`src/rtl/div_pkg.sv`:
```
// Shared types and defaults for the sequential restoring divider.
package div_pkg;

  localparam int DEFAULT_WIDTH = 8;

  typedef enum logic [1:0] {
    IDLE = 2'd0,
    ITER = 2'd1,
    DONE = 2'd2
  } state_t;

endpackage

```
`src/rtl/div_step.sv`:
```
// One restoring-division iteration: shift {A,Q} left, trial-subtract M, restore on borrow.
module div_step
  import div_pkg::*;
#(
  parameter int WIDTH = DEFAULT_WIDTH
) (
  input  logic [WIDTH:0]   i_a,
  input  logic [WIDTH-1:0] i_q,
  input  logic [WIDTH-1:0] i_m,
  output logic [WIDTH:0]   o_a,
  output logic [WIDTH-1:0] o_q
);

  logic [WIDTH:0] w_a_sh;
  logic [WIDTH:0] w_trial;
  logic           w_borrow;

  // A stays below M between iterations, so its top bit is always shifted out as zero.
  assign w_a_sh   = (i_a << 1) | {{WIDTH{1'b0}}, i_q[WIDTH-1]};
  assign w_trial  = w_a_sh - {1'b0, i_m};
  assign w_borrow = w_trial[WIDTH];

  assign o_a = w_borrow ? w_a_sh : w_trial;
  assign o_q = {i_q[WIDTH-2:0], ~w_borrow};

endmodule

```
`src/rtl/div_seq_ctrl.sv`:
```
// Sequencer for the restoring divider: owns A/Q/M/cnt, runs WIDTH iterations and publishes results.
// Handshake: i_start is sampled only in IDLE; o_busy is high whenever not IDLE; o_done pulses one cycle with results.
module div_seq_ctrl
  import div_pkg::*;
#(
  parameter int WIDTH = DEFAULT_WIDTH
) (
  input  logic             i_clk,
  input  logic             i_rst_n,
  input  logic             i_start,
  input  logic [WIDTH-1:0] i_dividend,
  input  logic [WIDTH-1:0] i_divisor,
  output logic             o_busy,
  output logic             o_done,
  output logic [WIDTH-1:0] o_quotient,
  output logic [WIDTH-1:0] o_remainder,
  output logic             o_div_by_zero,
  output logic [1:0]       o_state
);

  localparam int CW = (WIDTH > 1) ? $clog2(WIDTH) : 1;

  state_t           r_state;
  state_t           w_state_nxt;
  logic [WIDTH:0]   r_a;
  logic [WIDTH-1:0] r_q;
  logic [WIDTH-1:0] r_m;
  logic [CW-1:0]    r_cnt;
  logic [WIDTH-1:0] r_quotient;
  logic [WIDTH-1:0] r_remainder;
  logic             r_div_by_zero;

  logic [WIDTH:0]   w_a_nxt;
  logic [WIDTH-1:0] w_q_nxt;
  logic             w_accept;
  logic             w_zero_div;
  logic             w_last;

  div_step #(.WIDTH(WIDTH)) u_step (
    .i_a (r_a),
    .i_q (r_q),
    .i_m (r_m),
    .o_a (w_a_nxt),
    .o_q (w_q_nxt)
  );

  assign w_accept   = (r_state == IDLE) && i_start;
  assign w_zero_div = (i_divisor == '0);
  assign w_last     = (r_cnt == '0);

  always_ff @(posedge i_clk or negedge i_rst_n) begin
    if (!i_rst_n) begin
      r_state <= IDLE;
    end else begin
      r_state <= w_state_nxt;
    end
  end

  always_comb begin
    w_state_nxt = r_state;
    case (r_state)
      IDLE: begin
        if (w_accept) begin
          w_state_nxt = w_zero_div ? DONE : ITER;
        end
      end
      ITER: begin
        if (w_last) begin
          w_state_nxt = DONE;
        end
      end
      DONE:    w_state_nxt = IDLE;
      default: w_state_nxt = IDLE;
    endcase
  end

  // Results are written only on the completing edge, so they hold between operations.
  always_ff @(posedge i_clk or negedge i_rst_n) begin
    if (!i_rst_n) begin
      r_a           <= '0;
      r_q           <= '0;
      r_m           <= '0;
      r_cnt         <= '0;
      r_quotient    <= '0;
      r_remainder   <= '0;
      r_div_by_zero <= 1'b0;
    end else begin
      case (r_state)
        IDLE: begin
          if (w_accept) begin
            r_a   <= '0;
            r_q   <= i_dividend;
            r_m   <= i_divisor;
            r_cnt <= CW'(WIDTH - 1);
            if (w_zero_div) begin
              r_quotient    <= '1;
              r_remainder   <= i_dividend;
              r_div_by_zero <= 1'b1;
            end
          end
        end
        ITER: begin
          r_a <= w_a_nxt;
          r_q <= w_q_nxt;
          if (w_last) begin
            r_quotient    <= w_q_nxt;
            r_remainder   <= w_a_nxt[WIDTH-1:0];
            r_div_by_zero <= 1'b0;
          end else begin
            r_cnt <= r_cnt - CW'(1);
          end
        end
        default: begin
        end
      endcase
    end
  end

  assign o_busy        = (r_state != IDLE);
  assign o_done        = (r_state == DONE);
  assign o_quotient    = r_quotient;
  assign o_remainder   = r_remainder;
  assign o_div_by_zero = r_div_by_zero;
  assign o_state       = r_state;

endmodule

```
`config.mk`:
```
export PLATFORM = ihp-sg13g2
export DESIGN_NAME = div_seq_ctrl
export DESIGN_NICKNAME = d
export VERILOG_FILES = /design/src/rtl/div_pkg.sv /design/src/rtl/div_step.sv /design/src/rtl/div_seq_ctrl.sv
export SDC_FILE = /design/constraint.sdc
export NUM_CORES = 1
export LEC_CHECK = 0
export BUFFER_PORTS_ARGS = -buffer_cell sg13g2_buf_2
export CAP_MARGIN = 20
export CORE_MARGIN = 20
export CORE_UTILIZATION = 62
export CTS_CLUSTER_SIZE = 4
export DETAILED_ROUTE_END_ITERATION = 7
export PLACE_DENSITY = 0.86
export SKIP_LAST_GASP = 1
export SYNTH_ARGS = -nofsm -noshare
export SYNTH_HDL_FRONTEND = slang
export SYNTH_SLANG_ARGS = --single-unit
```
`constraint.sdc`:
```
create_clock -name i_clk -period 4.35 [get_ports i_clk]
set_input_delay 0.87 -clock i_clk [delete_from_list [all_inputs] [get_ports i_clk]]
set_output_delay 0.87 -clock i_clk [all_outputs]
set_load 0.03 [all_outputs]
```
==> results_dict.tcl, run 1 <==
set metrics [dict create \
    run_status "finished, final reports clean" \
    critPathLaunchType "flip-flop" \
    static-leakage-power_nw 166 \
    finalMaxSlewViolations 0 \
    final-setup-viol-count 0 \
    tightestPinTransition_ns 0.488 \
    cts.reportedPaths.clkPinSlew_ns 0.05 \
    setup_tns_ns 0 \
    finalHoldWorstSlack_ns 0.302 \
    synth_warn 1 \
    finish.instance_area_mm2 0.00575 \
    grt_first_pass_wirelength_mm 16.7 \
    finish.net_count 435 \
    placed_cell_area_mm2 0.00561 \
    htreeDepth 3 \
    largest_net_degree_at_the_start_of_global_routing 9 \
    cts_repair_resize_count 0 \
    path_cells "nor2b_2 > a221oi_1 > a221oi_1 > a21o_1 > a22oi_1 > buf_1 > buf_1 > buf_1 > buf_1 > a21o_1 > a221oi_1" \
    numPlacedInstances 405 \
    grt_setup_unrepaired "no" \
    core_mm2 0.00797 \
    worstPathMaxFanout 8 \
    crit_path_start "r_m[0]" \
    cts.path.max_buffers 2 \
    timing.critical_path.slowest_stage_cell "sg13g2_a221oi_1" \
    area_growth_syn_to_layout_pct 9.46 \
    fillers 400 \
    count_of_unresolved_drc_violations_after_routing 0 \
    worst_clock_skew_ns 0.00607 \
    max_stage_delay_ns 0.38 \
    r2r-end "o_remainder[1]" \
    data_arrival_at_the_endpoint_of_the_critical_path_ns 2.46 \
    crit-reg2reg-launch "r_m[0]" \
    postSynthRegisterBits 46 \
    ff2ff_path_depth 11 \
    gpl.final_weighted_congestion 0.508 \
    syn-num-nets 373 \
    crit_required_ns 4.45 \
    setup.worst_path.end_class "flip-flop" \
    ant_nets 0 \
    dp.final_hpwl_mm 8.24 \
    vdd_ir_drop_max_mv 6.23 \
    clock_tree.root_cell "sg13g2_buf_4" \
    route.detailed.wl_per_inst_um 24.6 \
    mappedNetlistArea_mm2 0.00525 \
    layout_worst_path_cycle_share_pct 54.4 \
    cts_buffers 9 \
    synth_cell_types 33 \
    viasPerCell 6.49 \
    power.density_cell_area_mw_per_mm2 388 \
    criticalPathCategory "flip-flop to flip-flop" \
    drive_gt1_share_pct 13.0 \
    drt_wl_total_mm 10.2 \
    antenna_cells_inserted 0 \
    number_of_antenna_violations_at_the_first_check_in_global_routing 0 \
    maxCapViolCount 0 \
    achievable-frequency_ghz 0.423 \
    grtUsageTotal_pct 8.38 \
    die_height_um 132 \
    cts_hold_repair.buffers 0 \
    slew_headroom_pct 80.6 \
    std_cell_rows 23 \
    start_util_pct 65.9 \
    drt_pass1_iterations 4 \
    grt.overflow.total 0 \
    worstSkewPairLatency_ns 0.23 \
    io-pin-count 40 \
    floorplan.die_area_mm2 0.0174 \
    path_common_cell "sg13g2_buf_1" \
    post_route_setup_slack_ns 1.99 \
    hold_viol_final 0 \
    postSynthAreaPerCell_um2 14.8 \
    number_of_global_route_vias_before_repair 2733 \
    count_of_vias_placed_by_the_detailed_router 2700 \
    preCtsSetupSlack_ns 1.93 \
    tap_cells 0 \
    cts_post_setup_buffers_inserted 0 \
    holdCritPathClass "flip-flop to flip-flop" \
    portBuffers 39 \
    fin_crit_ns 2.36 \
    detailedRoute.firstIterationViolations 205 \
    tritoncts "done" \
    dieWidth_um 132 \
    max_fanout_violation_count 0 \
    critical_path.endpoint "o_remainder[1]" \
    synth-seq-area-share_pct 42.9 \
    postSynthCellCount 354 \
    setup.reg_to_reg.worst_slack_ns 1.99 \
    stdcell_count 416 \
    cts.sink_count 46 \
]
==> through the flow <==
| stage | total power [mW] | utilization (%) |
|---|---|---|
| after floorplan | 1.82 | - |
| after global placement | 2.01 | 70.4 |
| after detailed placement | 2.05 | 70.4 |
| after CTS | 2.22 | 72.1 |
| after global routing | 2.38 | 72.1 |
| final | 2.23 | 72.1 |
==> flip-flops by register name (all words and copies together), names as in the netlist <==
name	flops
o_remainder	8
r_q	8
o_state	2
r_m	8
o_div_by_zero	1
r_cnt	3
r_a	8
o_quotient	8
==> cells in the mapped netlist <==
| cell | number | share of area [%] |
|---|---|---|
| sg13g2_buf_4 | 5 | 1.4 |
| sg13g2_a21oi_1 | 17 | 2.9 |
| sg13g2_and3_1 | 5 | 1.2 |
| sg13g2_nand2b_1 | 9 | 1.6 |
| sg13g2_and2_1 | 16 | 2.8 |
| sg13g2_nor3_1 | 9 | 1.6 |
| sg13g2_nor4_1 | 3 | 0.62 |
| sg13g2_nor2_1 | 19 | 2.6 |
| sg13g2_a21o_1 | 18 | 4.4 |
| sg13g2_or2_1 | 3 | 0.52 |
| sg13g2_nand2_1 | 35 | 4.8 |
| sg13g2_o21ai_1 | 44 | 7.6 |
| sg13g2_or4_1 | 2 | 0.55 |
| sg13g2_nand3_1 | 18 | 3.1 |
| sg13g2_a221oi_1 | 13 | 3.6 |
| sg13g2_nor2b_1 | 9 | 1.6 |
| sg13g2_inv_4 | 1 | 0.21 |
| sg13g2_xnor2_1 | 8 | 2.2 |
| sg13g2_inv_1 | 25 | 2.6 |
| sg13g2_or3_1 | 1 | 0.24 |
| sg13g2_mux2_1 | 5 | 1.7 |
| sg13g2_and4_1 | 3 | 0.83 |
| sg13g2_dfrbpq_1 | 46 | 43 |
| sg13g2_nand4_1 | 6 | 1.2 |
| sg13g2_nand3b_1 | 3 | 0.73 |
| sg13g2_buf_8 | 3 | 1.3 |
| sg13g2_buf_1 | 12 | 1.7 |
| sg13g2_xor2_1 | 1 | 0.28 |
| sg13g2_a21oi_2 | 2 | 0.55 |
| sg13g2_nand2_2 | 1 | 0.21 |
| sg13g2_nor2b_2 | 1 | 0.24 |
| sg13g2_a22oi_1 | 10 | 2.1 |
| sg13g2_nor2_2 | 1 | 0.21 |
==> area by class of cell <==
| cell class | count | area (um2) | area share, % |
|---|---|---|---|
| timing repair buffer | 71 | 586 | 10.2 |
| clock buffer | 9 | 131 | 2.27 |
| multi-input combinational | 262 | 2620 | 45.6 |
| sequential | 46 | 2250 | 39.2 |
| inverter | 26 | 147 | 2.56 |
| clock inverter | 2 | 10.9 | 0.189 |
==> kinds of logic (layout without fill, tap and decap cells) <==
group	Yosys count	in the layout	share of synthesized area, %
AND/OR/NAND/NOR	144	144	24.6
flip-flops	46	46	42.9
buffers and inverters	46	108	7.19
AO/OA/AOI/OAI	104	104	21.1
multiplexers	5	5	1.73
XOR/XNOR	9	9	2.49
==> routing by layer <==
layer,routed length [um],GRT usage (%)
Metal2,5320,21.8
Metal3,4500,12.9
Metal4,389,0
Metal5,12,0
==> cell usage in the layout (no fill, tap or decap), types with 2 or more instances in the layout <==
cell type	count
sg13g2_dfrbpq_1	46
sg13g2_o21ai_1	44
sg13g2_buf_2	39
sg13g2_nand2_1	35
sg13g2_buf_1	32
sg13g2_inv_1	27
sg13g2_nor2_1	19
sg13g2_a21o_1	18
sg13g2_nand3_1	18
sg13g2_a21oi_1	17
sg13g2_and2_1	16
sg13g2_a221oi_1	13
sg13g2_a22oi_1	10
sg13g2_nor2b_1	9
sg13g2_nand2b_1	9
sg13g2_nor3_1	9
sg13g2_buf_4	9
sg13g2_xnor2_1	8
sg13g2_nand4_1	6
sg13g2_mux2_1	5
sg13g2_and3_1	5
sg13g2_or2_1	3
sg13g2_nor4_1	3
sg13g2_nand3b_1	3
sg13g2_and4_1	3
sg13g2_or4_1	2
sg13g2_a21oi_2	2
==> critical path, delay by kind of cell, from the launching register on <==
kind	cells	cell delay (ns)
AO/OA/AOI/OAI	6	1.20
buffers and inverters	4	0.60
flip-flops	1	0.23
AND/OR/NAND/NOR	1	0.20
==> worst min-delay path by stage <==
stage | from | end | slack (ns) | depth (start not counted)
6_report | r_q[3] | r_q[3] | 0.30 | 2
3_5_place_dp | r_q[1] | r_q[1] | 0.29 | 2
3_3_place_gp | o_quotient[2] | o_quotient[2] | 0.29 | 2
5_1_grt | o_quotient[7] | o_quotient[7] | 0.32 | 2
4_1_cts | r_q[1] | r_q[1] | 0.30 | 2
2_1_floorplan | r_q[3] | r_q[3] | 0.27 | 2
==> report_power, final <==
| part | switching (mW) | internal, mW |
|---|---|---|
| logic | 0.674 | 0.427 |
| clock network | 0.0921 | 0.0774 |
| registers | 0.111 | 0.851 |
(Power assumes the default switching activity.)
==> run 2: changes to the inputs <==
--- a/config.mk
+++ b/config.mk
@@ -8,10 +8,10 @@
 export BUFFER_PORTS_ARGS = -buffer_cell sg13g2_buf_2
 export CAP_MARGIN = 20
 export CORE_MARGIN = 20
-export CORE_UTILIZATION = 62
+export CORE_UTILIZATION = 53
 export CTS_CLUSTER_SIZE = 4
 export DETAILED_ROUTE_END_ITERATION = 7
-export PLACE_DENSITY = 0.86
+export PLACE_DENSITY = 0.78
 export SKIP_LAST_GASP = 1
 export SYNTH_ARGS = -nofsm -noshare
 export SYNTH_HDL_FRONTEND = slang
==> constraint.sdc (replaced) <==
create_clock -name i_clk -period 2.04 [get_ports i_clk]
set_input_delay 0.408 -clock i_clk [delete_from_list [all_inputs] [get_ports i_clk]]
set_output_delay 0.408 -clock i_clk [all_outputs]
set_load 0.03 [all_outputs]
==> results_dict.tcl, run 2 (synthesized netlist as in run 1, its figures left out) <==
set metrics [dict create \
    finish.net_count 440 \
    criticalPathCategory "flip-flop to flip-flop" \
    sequentialPowerShare_pct 42.7 \
    setup.worst_path.end_class "flip-flop" \
    hold_viol_final 0 \
    vdd_ir_drop_max_mv 7.24 \
    grt_setup_unrepaired "no" \
    static-leakage-power_nw 253 \
    cts.path.max_buffers 2 \
    p_sw_share_pct 39.2 \
    drive_gt1_share_pct 13.5 \
    tap_cells 0 \
    stdcell_count 421 \
    tritoncts "done" \
    final_core_util_pct 61.7 \
    count_of_unresolved_drc_violations_after_routing 0 \
    achievable-frequency_ghz 0.531 \
    data_arrival_at_the_endpoint_of_the_critical_path_ns 1.98 \
    area_growth_syn_to_layout_pct 10.3 \
    route.detailed.wl_per_inst_um 24.4 \
    crit-reg2reg-launch "r_m[0]" \
    cts.reportedPaths.clkPinSlew_ns 0.05 \
    worstSkewPairLatency_ns 0.24 \
    setup_tns_ns 0 \
    clock_power_share_pct 7.6 \
    number_of_antenna_violations_at_the_first_check_in_global_routing 0 \
    cts_repair_resize_count 0 \
    viasPerCell 6.47 \
    dp.final_hpwl_mm 8.18 \
    clock_tree.root_cell "sg13g2_buf_4" \
    gpl.final_weighted_congestion 0.490 \
    count_of_vias_placed_by_the_detailed_router 2722 \
    core_mm2 0.00939 \
    cts_post_setup_buffers_inserted 0 \
    number_of_global_route_vias_before_repair 2687 \
    slew_headroom_pct 84.1 \
    worst_hold_path.endpoint "o_quotient[5]" \
    net-switching-power_mw 1.89 \
    run_status "finished, final reports clean" \
    drt_pass1_iterations 4 \
    critPathLaunchType "flip-flop" \
    final_cell_mix "46 x sg13g2_dfrbpq_1, 44 x sg13g2_o21ai_1, 42 x sg13g2_buf_2" \
    power.density_cell_area_mw_per_mm2 831 \
    timing.hold.worst.start "o_quotient[5]" \
    holdCritPathClass "flip-flop to flip-flop" \
    dieWidth_um 140 \
    worstPathMaxFanout 8 \
    worst_hold_path.num_cells 2 \
    layout_worst_path_cycle_share_pct 92.2 \
    fin_crit_ns 1.88 \
    largest_net_degree_at_the_start_of_global_routing 9 \
    cts.sink_count 46 \
    numPlacedInstances 410 \
    fillers 504 \
    setup.reg_to_reg.worst_slack_ns 0.16 \
    start_util_pct 55.9 \
    portBuffers 39 \
    drt_wl_total_mm 10.3 \
    cts_buffers 9 \
    crit_required_ns 2.14 \
    combPwrFrac_pct 49.7 \
    maxCapViolCount 0 \
    die_height_um 140 \
    grt_first_pass_wirelength_mm 16.4 \
    antenna_cells_inserted 0 \
    ant_nets 0 \
    layout.cells.most_common "sg13g2_dfrbpq_1" \
    max_fanout_violation_count 0 \
    htreeDepth 3 \
    detailedRoute.firstIterationViolations 186 \
    std_cell_rows 25 \
    grtUsageTotal_pct 7.34 \
    tightestPinTransition_ns 0.398 \
    floorplan.die_area_mm2 0.0195 \
    cts_hold_repair.buffers 0 \
    finalMaxSlewViolations 0 \
    r2r-end "r_q[0]" \
    ff2ff_path_depth 9 \
    internal_power_mw 2.92 \
    final-setup-viol-count 0 \
    grt.overflow.total 0 \
    worst_clock_skew_ns 0.00780 \
    io-pin-count 40 \
]
-- run 2: cell count changes in the layout (fill, tap and decap cells not counted), sizes merged --
cell	delta
buf	+5
-- run 2: stage by stage --
step	power [mW]	worst slack [ns]	hold slack [ns]	area [um2]
6_report	4.81	0.158	0.299	5790
3_5_place_dp	4.42	0.171	0.288	5650
3_3_place_gp	4.36	0.218	0.287	5650
4_1_cts	4.80	0.194	0.303	5790
2_1_floorplan	3.89	0.505	0.275	5250
5_1_grt	5.12	0.0534	0.314	5790
-- run 2: layout make-up --
type,count,area (um2),area share [%]
multi-input cells,262,2620,45.3
clock inverters,2,10.9,0.188
flip-flops and latches,46,2250,38.9
repair buffers,76,628,10.8
inverters,26,147,2.54
clock buffers,9,131,2.26
-- run 2: power by group through the flow --
| stage | Sequential [mW] | Clock [mW] | Combinational, mW |
|---|---|---|---|
| floorplan | 2.13 | 0 | 1.76 |
| global placement | 2.06 | 0 | 2.30 |
| detailed placement | 2.07 | 0 | 2.35 |
| CTS | 2.05 | 0.376 | 2.37 |
| global route | 2.09 | 0.408 | 2.63 |
| finish | 2.05 | 0.365 | 2.39 |
-- run 2: worst max path at each step --
| stage | slack, ns | start | end |
|---|---|---|---|
| 2_1_floorplan | 0.50 | r_m[0] | o_remainder[7] |
| 3_3_place_gp | 0.22 | i_divisor[2] | o_remainder[1] |
| 3_5_place_dp | 0.17 | i_divisor[2] | o_remainder[1] |
| 4_1_cts | 0.19 | r_m[0] | r_q[0] |
| 5_1_grt | 0.05 | r_m[0] | r_q[0] |
| 6_report | 0.16 | r_m[0] | r_q[0] |
-- run 2: critical path: stages, from the launching register on --
cell and delay, ns:
sg13g2_dfrbpq_1 0.22, sg13g2_nor2b_2 0.19, sg13g2_a221oi_1 0.11, sg13g2_a221oi_1 0.34
sg13g2_a21oi_2 0.15, sg13g2_a221oi_1 0.20, sg13g2_buf_2 0.17, sg13g2_buf_1 0.16
sg13g2_a21o_1 0.15, sg13g2_a22oi_1 0.07
-- run 2: metal layers --
metal	routed length, um	share of wire, %	GRT usage (%)	vias up
Metal4	265	2.6	0	0
Metal1	-	-	-	1416
Metal2	5380	52	18.5	1248
Metal3	4640	45	11.7	58
Metal5	0	0	0	-
==> run 3: changes to the inputs <==
--- a/config.mk
+++ b/config.mk
@@ -8,10 +8,11 @@
 export BUFFER_PORTS_ARGS = -buffer_cell sg13g2_buf_2
 export CAP_MARGIN = 20
 export CORE_MARGIN = 20
-export CORE_UTILIZATION = 53
+export CORE_UTILIZATION = 43
 export CTS_CLUSTER_SIZE = 4
 export DETAILED_ROUTE_END_ITERATION = 7
-export PLACE_DENSITY = 0.78
+export GPL_TIMING_DRIVEN = 0
+export PLACE_DENSITY = 0.65
 export SKIP_LAST_GASP = 1
 export SYNTH_ARGS = -nofsm -noshare
 export SYNTH_HDL_FRONTEND = slang
==> results_dict.tcl, run 3 (synthesized netlist as in run 1, its figures left out) <==
set metrics [dict create \
    run_status "finished, final reports clean" \
    setup_tns_ns 0 \
    maxCapViolCount 0 \
    clock_power_share_pct 7.1 \
    finish.net_count 458 \
    dieWidth_um 151 \
    area_occupied_by_multi_input_gates_mm2 0.00262 \
    tightestPinTransition_ns 0.366 \
    cts_hold_repair.buffers 0 \
    critPathLaunchType "flip-flop" \
    route.top_layer_used "Metal4" \
    routed-wl-metal4_um 617 \
    p_sw_share_pct 39.1 \
    p_total_mw 5.19 \
    gpl.final_weighted_congestion 0.492 \
    fillers 708 \
    drt_pass1_iterations 4 \
    worstPathMaxFanout 8 \
    sequentialPowerShare_pct 39.6 \
    grt.overflow.total 0 \
    tap_cells 0 \
    final-setup-viol-count 0 \
    route.detailed.wl_per_inst_um 28.2 \
    io-pin-count 40 \
    fin_crit_ns 1.92 \
    cts.reportedPaths.clkPinSlew_ns 0.05 \
    antenna_cells_inserted 0 \
    metal3RoutedLength_mm 5.83 \
    finalHoldWorstSlack_ns 0.293 \
    finalMaxSlewViolations 0 \
    htreeDepth 3 \
    slew_headroom_pct 85.4 \
    clock_tree.root_cell "sg13g2_buf_4" \
    sequential_cell_area_mm2 0.00226 \
    area_growth_syn_to_layout_pct 15.0 \
    number_of_antenna_violations_at_the_first_check_in_global_routing 0 \
    stdcell_count 439 \
    final_cell_mix "45 x sg13g2_dfrbpq_1, 44 x sg13g2_o21ai_1, 42 x sg13g2_buf_2" \
    static-leakage-power_nw 373 \
    holdCritPathClass "flip-flop to flip-flop" \
    achievable-frequency_ghz 0.521 \
    grtUsageTotal_pct 7.63 \
    power.density_cell_area_mw_per_mm2 859 \
    worst_clock_skew_ns 0.00488 \
    net-switching-power_mw 2.03 \
    cts.path.max_buffers 2 \
    cts_buffers 9 \
    layout_worst_path_cycle_share_pct 94.0 \
    ant_nets 0 \
    viasPerCell 6.51 \
    number_of_global_route_vias_before_repair 2887 \
    final_core_util_pct 51.9 \
    hold_viol_final 0 \
    layout.cells.most_common "sg13g2_dfrbpq_1" \
    largest_net_degree_at_the_start_of_global_routing 9 \
    grt_setup_unrepaired "no" \
    internal_power_mw 3.16 \
    worstSkewPairLatency_ns 0.23 \
    crit_required_ns 2.12 \
    std_cell_rows 28 \
    data_arrival_at_the_endpoint_of_the_critical_path_ns 2.00 \
    cts.sink_count 46 \
    portBuffers 39 \
    floorplan.die_area_mm2 0.0227 \
    max_fanout_violation_count 0 \
    drive_gt1_share_pct 15.9 \
    detailedRoute.firstIterationViolations 231 \
    combPwrFrac_pct 53.3 \
    setup.worst_path.end_class "flip-flop" \
    grt_first_pass_wirelength_mm 19.1 \
    count_of_vias_placed_by_the_detailed_router 2856 \
    vdd_ir_drop_max_mv 6.50 \
    wl_metal2_mm 5.94 \
    start_util_pct 45.1 \
    criticalPathCategory "flip-flop to flip-flop" \
    tritoncts "done" \
    dp.final_hpwl_mm 9.67 \
    die_height_um 151 \
    core_mm2 0.0116 \
    numPlacedInstances 420 \
    drt_wl_total_mm 12.4 \
    count_of_unresolved_drc_violations_after_routing 0 \
]
-- run 3: changes by cell type in the layout (fill, tap and decap cells not counted), sizes merged --
cell  previous run  this run
buf             85       103
-- run 3: layout make-up --
type,count,share of cell area (%)
Buffer,20,3.82
Clock buffer,9,2.16
Clock inverter,2,0.180
Inverter,26,2.43
Multi-Input combinational cell,262,43.4
Sequential cell,46,37.3
Timing Repair Buffer,74,10.6
-- run 3: path summary, 6_finish.rpt --
path | start | to | slack, ns | cells after the start
max in group asynchronous | i_rst_n | r_q[3] | 0.81 | 5
hold reg to reg | o_div_by_zero | o_div_by_zero | 0.29 | 2
hold / removal | o_div_by_zero | o_div_by_zero | 0.29 | 2
setup / recovery | r_m[0] | o_remainder[5] | 0.12 | 12
min in group asynchronous | i_rst_n | r_m[6] | 0.50 | 2
setup reg to reg | r_m[0] | o_remainder[5] | 0.12 | 12
-- run 3: metal layers --
metal	track usage, %	vias to the layer above
Metal1	-	1454
Metal2	18.3	1322
Metal3	12.8	80
Metal4	0.0207	0
Metal5	0	-
-- run 3: power groups by stage --
stage          registers [mW]  logic [mW]  clock network, mW
2_1_floorplan            2.13        1.76                  0
3_3_place_gp             2.06        2.46                  0
6_report                 2.05        2.77              0.369
5_1_grt                  2.09        3.02              0.422
3_5_place_dp             2.06        2.63                  0
4_1_cts                  2.05        2.68              0.385
-- run 3: critical path: stages, from the launching register on --
cell             delay [ns]
sg13g2_dfrbpq_1        0.23
sg13g2_nor2b_2         0.17
sg13g2_o21ai_1         0.11
sg13g2_a221oi_1        0.17
sg13g2_buf_2           0.12
sg13g2_a21oi_2         0.08
sg13g2_a221oi_1        0.16
sg13g2_buf_4           0.15
sg13g2_buf_4           0.12
sg13g2_buf_8           0.08
sg13g2_buf_2           0.13
sg13g2_nand2_2         0.09
sg13g2_a221oi_1        0.16
-- run 3: timing repair --
action | in CTS | in global routing
setup endpoints to repair | 15 | 14
setup buffers | 2 | 6
pin swaps | 1 | 2
resized for setup | 5 | 6
-- run 3: per-stage QoR --
step	worst slack (ns)	instance area, um2
global placement	0.225	5610
floorplan	0.505	5250
CTS	0.0486	5970
finish	0.122	6040
global route	0.0104	6040
detailed placement	-0.235	5800
